**src/rtl/div_restore.sv**
```systemverilog
// Sequential restoring divider: unpacks data_in = A*B + C into quot = A and rem = C,
// producing one quotient bit per clock behind a start/busy/done handshake.
module div_restore #(
  parameter int size    = 8,
  parameter int outsize = 16
) (
  input  logic               clc,
  input  logic               rst,
  input  logic               start,
  input  logic [outsize-1:0] data_in,
  input  logic [size-1:0]    B,
  output logic [outsize-1:0] quot,
  output logic [size-1:0]    rem,
  output logic               busy,
  output logic               done,
  output logic               div_zero,
  output logic               ovf
);

  localparam int CW = (outsize > 1) ? $clog2(outsize) : 1;

  typedef enum logic [1:0] {IDLE, CALC, DONE} state_t;

  state_t             state_q;
  logic [outsize-1:0] dvd_q, dvd_d;
  logic [size:0]      wrem_q, wrem_d;
  logic [size-1:0]    dvs_q;
  logic [CW-1:0]      cnt_q;
  logic               dz_q;
  logic [outsize-1:0] quot_q;
  logic [size-1:0]    rem_q;
  logic               busy_q, done_q, div_zero_q, ovf_q;

  logic [size+1:0]    shifted;
  logic [size+1:0]    trial;
  logic               fits;

  // Dividend and quotient share one shift register: dividend bits leave at the
  // MSB while quotient bits enter at the LSB.
  always_comb begin
    shifted = {1'b0, wrem_q, dvd_q[outsize-1]};
    trial   = shifted - {2'b00, dvs_q};
    fits    = ~trial[size+1];
    wrem_d  = fits ? trial[size:0] : shifted[size:0];
    dvd_d   = {dvd_q[outsize-2:0], fits};
  end

  always_ff @(posedge clc or negedge rst) begin
    if (!rst) begin
      state_q    <= IDLE;
      dvd_q      <= '0;
      wrem_q     <= '0;
      dvs_q      <= '0;
      cnt_q      <= '0;
      dz_q       <= 1'b0;
      quot_q     <= '0;
      rem_q      <= '0;
      busy_q     <= 1'b0;
      done_q     <= 1'b0;
      div_zero_q <= 1'b0;
      ovf_q      <= 1'b0;
    end else begin
      done_q <= 1'b0;
      case (state_q)
        IDLE: begin
          if (start) begin
            if (B != '0) begin
              dvd_q   <= data_in;
              dvs_q   <= B;
              wrem_q  <= '0;
              cnt_q   <= CW'(outsize - 1);
              dz_q    <= 1'b0;
              busy_q  <= 1'b1;
              state_q <= CALC;
            end else begin
              dz_q    <= 1'b1;
              state_q <= DONE;
            end
          end
        end
        CALC: begin
          dvd_q  <= dvd_d;
          wrem_q <= wrem_d;
          cnt_q  <= cnt_q - 1'b1;
          if (cnt_q == '0) begin
            state_q    <= DONE;
            busy_q     <= 1'b0;
            done_q     <= 1'b1;
            quot_q     <= dvd_d;
            rem_q      <= wrem_d[size-1:0];
            div_zero_q <= 1'b0;
            ovf_q      <= |dvd_d[outsize-1:size];
          end
        end
        DONE: begin
          // Divide-by-zero results are published here, one edge after acceptance.
          state_q <= IDLE;
          if (dz_q) begin
            done_q     <= 1'b1;
            quot_q     <= '1;
            rem_q      <= '0;
            div_zero_q <= 1'b1;
            ovf_q      <= 1'b0;
            dz_q       <= 1'b0;
          end
        end
        default: state_q <= IDLE;
      endcase
    end
  end

  assign quot     = quot_q;
  assign rem      = rem_q;
  assign busy     = busy_q;
  assign done     = done_q;
  assign div_zero = div_zero_q;
  assign ovf      = ovf_q;

endmodule

```
**config.mk**
```make
export PLATFORM = ihp-sg13g2
export DESIGN_NAME = div_restore
export DESIGN_NICKNAME = d
export VERILOG_FILES = /design/src/rtl/div_restore.sv
export SDC_FILE = /design/constraint.sdc
export NUM_CORES = 1
export LEC_CHECK = 0
export BUFFER_PORTS_ARGS = -buffer_cell sg13g2_buf_2
export CAP_MARGIN = 20
export CORE_MARGIN = 20
export CORE_UTILIZATION = 35
export CTS_CLUSTER_DIAMETER = 120
export CTS_CLUSTER_SIZE = 4
export DETAILED_ROUTE_END_ITERATION = 7
export PLACE_DENSITY = 0.6
export SETUP_SLACK_MARGIN = 0.2
export SYNTH_ARGS = -nofsm -noshare
export SYNTH_HDL_FRONTEND = slang
export SYNTH_SLANG_ARGS = --single-unit
```
**constraint.sdc**
```tcl
create_clock -name clc -period 1.75 [get_ports clc]
set_input_delay 0.35 -clock clc [delete_from_list [all_inputs] [get_ports clc]]
set_output_delay 0.35 -clock clc [all_outputs]
set_load 0.03 [all_outputs]
```
-- After elaboration in Yosys (flattened, before gate mapping)
Index checks and enable logic that the tools add are counted.
- logic and storage cells: 69
- latch bits: 0
- bits in writable memories: 0
- output and inout port bits: 28
- bits in registers: 68
- memories kept: 0
- ROM bits: 0
- div/mod/pow operators: 0
- bitwise logic cells: 1
- equal/unequal tests: 6
- magnitude comparators: 0
- reductions and logical operators: 13
- multiply operators: 0
- muxes and demuxes: 35
- add/sub/neg operators: 2
- shifts and indexed selects: 0
- operator list (kind ; count):
    $mux W16 ; 4
    $pmux W16 S2 ; 2
    $mux W9 ; 3
    $pmux W9 S2 ; 1
    $mux W8 ; 2
    $pmux W8 S2 ; 1
    $mux W1 ; 10
    $pmux W1 S2 ; 5
    $sub A10 B8 Y10 ; 1
    $reduce_and A3 Y1 ; 3
    $mux W4 ; 2
    $ne A2 B2 Y1 const B ; 4
    $pmux W4 S2 ; 1
    $reduce_bool A8 Y1 ; 1
    $reduce_or A8 Y1 ; 1
    $mux W2 ; 3
    $reduce_bool A2 Y1 ; 3
    $logic_not A4 Y1 ; 1
    $pmux W2 S2 ; 1
    $reduce_and A2 Y1 ; 2
    $reduce_and A4 Y1 ; 1
    $sub A4 B1 Y4 const B ; 1
    $eq A2 B1 Y1 const B ; 1
    $eq A2 B2 Y1 const B ; 1
    2 further kinds ; 2

-- Logic depth before layout (Yosys ltp)
Gate-level depths: netlist (run 1).
- depth after elaboration: 4
- mapped depth: 11
- mapped depth without buffers: 7

-- Worst setup path after synthesis (run 1)
No wires, ideal clock.
- path kind: reg2reg
- start: register wrem_q[0]
- end: register dvd_q[0]
- required time: 1.628 ns
- period minus slack after synthesis: 1.517 ns
- path slack: 0.233 ns
- arrival: 1.395 ns
- cell stages (with the launch flop): 12
- cell sequence: dfrbpq_1 buf_8 nand2b_2 a221oi_1 buf_2 or3_2 nand3_1 a221oi_1 buf_2 buf_8 o21ai_1 mux2_1
- longest elaborated chain between the ends: 3
- RTL lines (what ; line ; text):
    start: declaration ; 26 ; logic [size:0] wrem_q, wrem_d;
    start signal: assignment ; 83 ; wrem_q <= wrem_d;
    $sub A10 B8 Y10 ; 42 ; trial = shifted - {2'b00, dvs_q};
    $not A1 Y1 ; 43 ; fits = ~trial[size+1];
    $pmux W16 S2 ; 64 ; case (state_q)
    end signal: assignment ; 68 ; dvd_q <= data_in;
    end signal: assignment ; 82 ; dvd_q <= dvd_d;
    end: declaration ; 25 ; logic [outsize-1:0] dvd_q, dvd_d;
Every way passes these cells.
A chain may end at the register's enable or synchronous reset.

-- Final worst setup path (run 1)
- start: register wrem_q[5]
- end: register wrem_q[5]
- longest elaborated chain between the ends: 3
- RTL lines (what ; line ; text):
    $sub A10 B8 Y10 ; 42 ;
    $mux W9 ; 44 ; wrem_d = fits ? trial[size:0] : shifted[size:0];
    $pmux W9 S2 ; 64 ;
Every way passes these cells.

==> results of run 1 <==
[layout make-up]
class,instances,share of cell area [%]
Sequential cell,68,38.3
Multi-Input combinational cell,341,37.7
Timing Repair Buffer,130,12.9
Clock buffer,17,8.57
Inverter,29,1.83
Clock inverter,12,0.747
[power groups by stage]
stage	registers, uW	clock network, uW	logic, uW
detailed placement	3490	0	3130
floorplan	3550	0	2290
CTS	3470	1990	3170
finish	3490	1950	3400
global route	3550	2070	3730
global placement	3470	0	3090
[per-stage QoR]
| step | util [%] | power, uW | hold slack [ps] | instance area, um^2 | setup WS (ps) |
|---|---|---|---|---|---|
| 6_report | 43.8 | 8840 | 234 | 8740 | 269 |
| 5_1_grt | 43.8 | 9350 | 220 | 8740 | 161 |
| 4_1_cts | 43.1 | 8630 | 215 | 8600 | 213 |
| 3_5_place_dp | 38.9 | 6610 | 293 | 7760 | 138 |
| 3_3_place_gp | 38.9 | 6560 | 291 | 7760 | 165 |
| 2_1_floorplan | - | 5850 | 271 | 7160 | 233 |
[cells by family (layout without fill, tap and decap cells)]
kind of cell    Yosys count  count (layout)  share of synthesized area [%]
compound gates          137             137                           18.4
xor+xnor                  5               5                           1.01
buf+inv                  71             188                           7.58
flops                    68              68                           46.6
mux                      11              11                           2.79
simple gates            188             188                           23.6
[metal layers]
| layer | vias to the layer above | track usage, % | wire length (um) |
|---|---|---|---|
| Metal1 | 1939 | - | - |
| Metal3 | 113 | 9.14 | 6300 |
| Metal5 | - | 0 | 27 |
| Metal2 | 1693 | 16.3 | 8290 |
| Metal4 | 8 | 0 | 647 |
[cell usage after synthesis]
cell	number
nand4_1	6
buf_8	3
buf_2	4
a21oi_1	28
a21oi_2	1
inv_1	28
or2_1	5
or3_1	2
buf_4	3
or4_1	11
dfrbpq_1	68
or3_2	1
nor2_1	35
a221oi_1	4
nor4_1	10
buf_1	32
xnor2_1	3
inv_2	1
nor3_1	12
o21ai_1	87
nand2b_1	10
mux2_1	11
and2_1	10
nand2_1	47
and3_1	2
nand2b_2	1
nand3b_1	4
a21o_1	10
a22oi_1	7
and4_1	1
nor2b_1	9
nand3_1	22
xor2_1	2
[worst min-delay path, stage by stage]
cell and delay [ps]:
buf_2 60, nand2_1 40, o21ai_1 40
[final timing paths]
| kind | endpoint | cells after the start | startpoint | slack (ps) |
|---|---|---|---|---|
| min in group asynchronous | quot[3]$_DFFE_PN0P_ | 1 | rst | 250 |
| worst min register to register | cnt_q[2]$_DFFE_PN0P_ | 1 | cnt_q[2]$_DFFE_PN0P_ | 300 |
| worst min-delay path | dvs_q[0]$_DFFE_PN0P_ | 3 | B[0] | 230 |
| worst max register to register | wrem_q[5]$_DFFE_PN0P_ | 9 | wrem_q[5]$_DFFE_PN0P_ | 270 |
| worst max-delay path | wrem_q[5]$_DFFE_PN0P_ | 9 | wrem_q[5]$_DFFE_PN0P_ | 270 |
| max in group asynchronous | rem[4]$_DFFE_PN0P_ | 3 | rst | 1020 |
[registers in the layout (all words and copies together), names as in the netlist, 2 cells and up]
name	count
quot	16
state_q	2
rem	8
cnt_q	4
dvd_q	16
wrem_q	9
dvs_q	8
[repair_timing]
action / CTS / global route
endpoints found under the setup margin: 8 / 19
cloned: 0 / 0
gates resized for setup: 0 / 22
hold buffers: 0 / 0
hold endpoints to repair: 0 / 0
pin swaps: 2 / 15
setup buffers: 3 / 9
==> key figures, run 1 <==
Outcome
  – Status: finished, violations left
  – Violations in the final reports: max-fanout violations

Global routing
  – First-pass GRT wire length: ~24 mm
  – Total GRT Usage: 6.15%
  – Vias in the first global route: about 3700
  – GR Overflow Total: 0
  – Largest net degree at the start of global routing: 17
  – Initial antenna violation count: 0

Power and ir drop
  – Comb power frac: 38.5%
  – Clock power share: around 22%
  – PwrDens: between 1000 and 1500 nW/um^2
  – Worst VDD drop: around 0.015 V
  – Switch Pwr: ~2900 uW
  – Switching Share: roughly a third
  – Internal power: between 5000 and 6000 uW
  – Flop pwr share: between 30% and 40%
  – Leak Pwr: around 0.75 uW

Die
  – Initial core utilization: between 30% and 40%
  – Core area: about 20000 um^2
  – Row count: 37
  – Full die area: about 33000 um^2
  – # IOs: between 50 and 60
  – Die W: between 150 and 200 um
  – Tap cell count: 0
  – Die Span Y: 183 um

Yosys
  – Syn Inst Count: between 400 and 500
  – Yosys cell types: 33
  – Yosys top cell by area: dfrbpq_1
  – Synth top area share: around 47%
  – Sequential fraction of the synthesis area: 46.6%
  – Seq cells post-synth: between 60 and 70
  – Avg Inst Size Synth: ~15 um^2
  – Synth warnings: 1
  – Top cells by area, synth: dfrbpq_1, o21ai_1, nand2_1, nor2_1, a21oi_1
  – Synth Cell Area: roughly 7000 um^2
  – Synthesized Nets: 507

STA
  – Final min period: around 1500 ps
  – Final setup vio count: 0
  – Worst Max-Slew Pin Slew: 273 ps
  – Post-route clock period utilization: 84.6%
  – Max-slew headroom: between 80% and 90%
  – Final setup skew: 2.77 ps
  – Hold Fails Final Rpt: 0
  – RSZ-0062 raised after global routing: true
  – Setup tns final: 0 ps
  – Max frequency: about 680 MHz
  – Max-fanout violation count: 1
  – Pins Over Slew Limit: 0

Flow run
  – Number of max-cap violations: 0

Place
  – GPL Wtd Cong: between 0.4 and 0.5
  – Buffers on Ports: 54
  – Post-detail-place hpwl: between 10 and 15 mm
  – Cells after DPL: roughly 560

CTS
  – CTS Sinks: 68
  – CTS buffer count: 17
  – Clock-pin slew on the worst setup and hold paths: about 30 ps
  – CTS tree: built
  – H-tree depth: 4
  – Root buf cell: buf_8
  – CTS Buffer Depth: 2
  – Clock Latency Late Sink: around 290 ps

Setup path
  – Crit start category: register
  – CP max FO: 7
  – Slowest cell on crit path: dfrbpq_2
  – Max incr delay on CP: about 210 ps
  – Req. time, crit path: about 1900 ps
  – CP Capture Type: register
  – Critical path class: reg2reg
  – Worst path buffer plus inverter count: 2
  – Worst path arrival time: 1640 ps
  – CP top delay family: simple AND/OR/NAND/NOR gates
  – Crit-path cells: nor2b_2, o21ai_1, a21o_1, buf_1, buf_1, nand3_1, and4_1, o21ai_1, nand3_1

Layout
  – Final #Nets: roughly 600
  – Multi-input gate area: between 3000 and 4000 um^2
  – Layout area overhead: 22.1%
  – Fill cells: 1239
  – Storage element area: ~3300 um^2
  – Fraction of layout cells with a size suffix above 1: 16.4%
  – Commonest non-fill, non-tap cells in the layout: o21ai_1, buf_2, buf_1
  – Finished Layout Cells: 597
  – Most common cell after layout, fill and taps aside: o21ai_1
  – Inserted Diodes: 0

Drt
  – Detailed-route DRC error count: 0
  – Via density per instance: ~6.3
  – WL final: between 15 and 20 mm
  – Via count: about 3800
  – Drt pass-1 iters: 4
  – Detail Route Antenna Nets: 0
  – 1st-iter DRT viols: 145
  – Routed wire per std cell: between 20 and 30 um

Worst hold path
  – Type of the most critical hold path: in2reg
No activity file was read; power rests on OpenSTA's default activity.
==> run 2, diff against run 1 <==
Clock period 1.75 ns to 1.53 ns, I/O delays scaled along.
==> key figures, run 2 (synthesis gave the netlist of run 1 again) <==
STA
  – Pins Over Slew Limit: 0
  – Final setup vio count: 0
  – Worst Hold Slack: approximately 180 ps
  – Post-route clock period utilization: between 90 and 100%
  – Setup tns final: 0 ps
  – Hold Fails Final Rpt: 0
  – Worst Max-Slew Pin Slew: about 290 ps
  – Post-route setup slack: roughly 120 ps
  – Final min period: 1410 ps
  – Max-fanout violation count: 1
  – Max frequency: ~710 MHz
  – RSZ-0062 raised after global routing: true
  – Final setup skew: between 10 and 15 ps
  – Max-slew headroom: 88.4%

Setup path
  – Worst r2r dst: rem[7]$_DFFE_PN0P_
  – Crit start category: register
  – Max incr delay on CP: about 210 ps
  – Worst r2r path cells: 9
  – CP max FO: 7
  – Levels on crit path: 9
  – Crit-path cells: nand2b_2, o21ai_1, a21o_1, a21oi_1, a221oi_1, buf_8, buf_16, or4_1, nand4_1
  – Slowest cell on crit path: a221oi_1
  – Worst path arrival time: 1580 ps
  – CP top delay family: compound AO/OA/AOI/OAI gates
  – CP Capture Type: register
  – Req. time, crit path: about 1700 ps
  – Critical path class: reg2reg
  – Worst R2R Start: wrem_q[4]$_DFFE_PN0P_
  – Worst path buffer plus inverter count: 2
  – R2R Setup Slk: approximately 120 ps

CTS
  – CTS Sinks: just under 70
  – Clock-pin slew on the worst setup and hold paths: roughly 30 ps
  – Cts hold-fix bufs: 0
  – Clock Latency Late Sink: 300 ps
  – H-tree depth: 4
  – Root buf cell: buf_8
  – CTS tree: built
  – CTS Buffer Depth: 2
  – CTS buffer count: 17

Global routing
  – Largest net degree at the start of global routing: 17
  – GR Overflow Total: 0
  – First-pass GRT wire length: around 25 mm
  – Vias in the first global route: 3935
  – Initial antenna violation count: 0
  – Total GRT Usage: under 10%

Layout
  – Layout area overhead: 28.9%
  – Commonest non-fill, non-tap cells in the layout: o21ai_1, buf_1, buf_2
  – Final #Nets: 646
  – Fraction of layout cells with a size suffix above 1: around a fifth
  – Most common cell after layout, fill and taps aside: o21ai_1
  – Inserted Diodes: 0
  – Post-layout util: a little under half

Place
  – Dpl ws: between 1 and 1.5 ps
  – GPL Wtd Cong: roughly 0.48
  – Post-detail-place hpwl: about 12 mm
  – Buffers on Ports: 54

Die
  – Tap cell count: 0
  – Die Span Y: about 180 um
  – Initial core utilization: around 36%
  – Die W: approximately 180 um
  – Full die area: ~33000 um^2
  – # IOs: 55
  – Row count: 37
  – Core area: around 20000 um^2

Outcome
  – Violations in the final reports: max-fanout violations
  – Status: finished, violations left

Worst hold path
  – Hold Path End: dvs_q[0]$_DFFE_PN0P_
  – Hold depth: 3
  – Hold path start: B[0]
  – Type of the most critical hold path: in2reg

Drt
  – 1st-iter DRT viols: between 200 and 300
  – Detail Route Antenna Nets: 0
  – Routed wire per std cell: 26.2 um
  – Wl on Metal2: ~9 mm
  – Drt pass-1 iters: 4
  – Routed wl Metal4: around 760 um
  – Detailed-route DRC error count: 0
  – Via count: 4018
  – WL final: between 15 and 20 mm
  – Via density per instance: ~6.4
  – WL Metal3: around 6.9 mm

Power and ir drop
  – Worst VDD drop: 0.0146 V
  – Leak Pwr: 0.728 uW
  – PwrDens: between 1000 and 1500 nW/um^2

Flow run
  – Number of max-cap violations: 0
-- run 2: cell count changes in the layout (fill, tap and decap cells not counted), moves of 3 or more --
cell     change
buf_8        +5
buf_1       +14
nor2b_2      +4
buf_2        +8
nor2b_1      -4
buf_4        +4
nor3_1       -3
nor3_2       +3
-- run 2: metal layers --
metal,vias up,GRT usage (%),part of all wire (%)
Metal1,2006,-,-
Metal2,1880,17.5,54
Metal3,132,9.94,42
Metal4,0,0.0538,4.6
Metal5,-,0,0
-- run 2: final cells by class --
class / instances / area [um^2]
flip-flops and latches: 68 / 3350
inverters: 29 / 163
multi-input cells: 341 / 3380
fillers: 1207 / 10700
repair buffers: 162 / 1520
clock inverters: 12 / 65.3
clock buffers: 17 / 749
-- run 2: how the worst max path moves through the flow --
stage                                from                     to  slack, ps
finish              wrem_q[4]$_DFFE_PN0P_     rem[7]$_DFFE_PN0P_        120
detailed placement                   B[2]  dvd_q[15]$_DFFE_PN0P_          1
global route        wrem_q[5]$_DFFE_PN0P_     rem[7]$_DFFE_PN0P_        -20
global placement                     B[2]  dvd_q[15]$_DFFE_PN0P_         20
CTS                 wrem_q[0]$_DFFE_PN0P_     rem[7]$_DFFE_PN0P_        110
floorplan           wrem_q[0]$_DFFE_PN0P_   dvd_q[0]$_DFFE_PN0P_         50
-- run 2: timing repair --
item / 4_1_cts / 5_1_grt
endpoints found under the setup margin: 19 / 41
resized for setup: 15 / 30
cloned: 0 / 0
setup buffers: 19 / 9
pin swaps: 16 / 26
-- run 2: power by group --
part / internal [uW] / switching [uW]
Combinational: 2080 / 2500
Clock: 1590 / 663
Sequential: 3590 / 381
-- run 2: worst min-delay path, delay by kind of cell --
family	cells	cell delay [ps]
AND/OR/NAND/NOR	1	30
buffers and inverters	1	60
AO/OA/AOI/OAI	1	40
-- run 2: stage by stage --
stage          std cells  total power (uW)  cell area [um^2]
2_1_floorplan        480              6680              7160
3_3_place_gp         572              7820              7980
3_5_place_dp         572              7880              7980
4_1_cts              620             10500              9000
5_1_grt              629             11400              9220
6_report             629             10800              9220
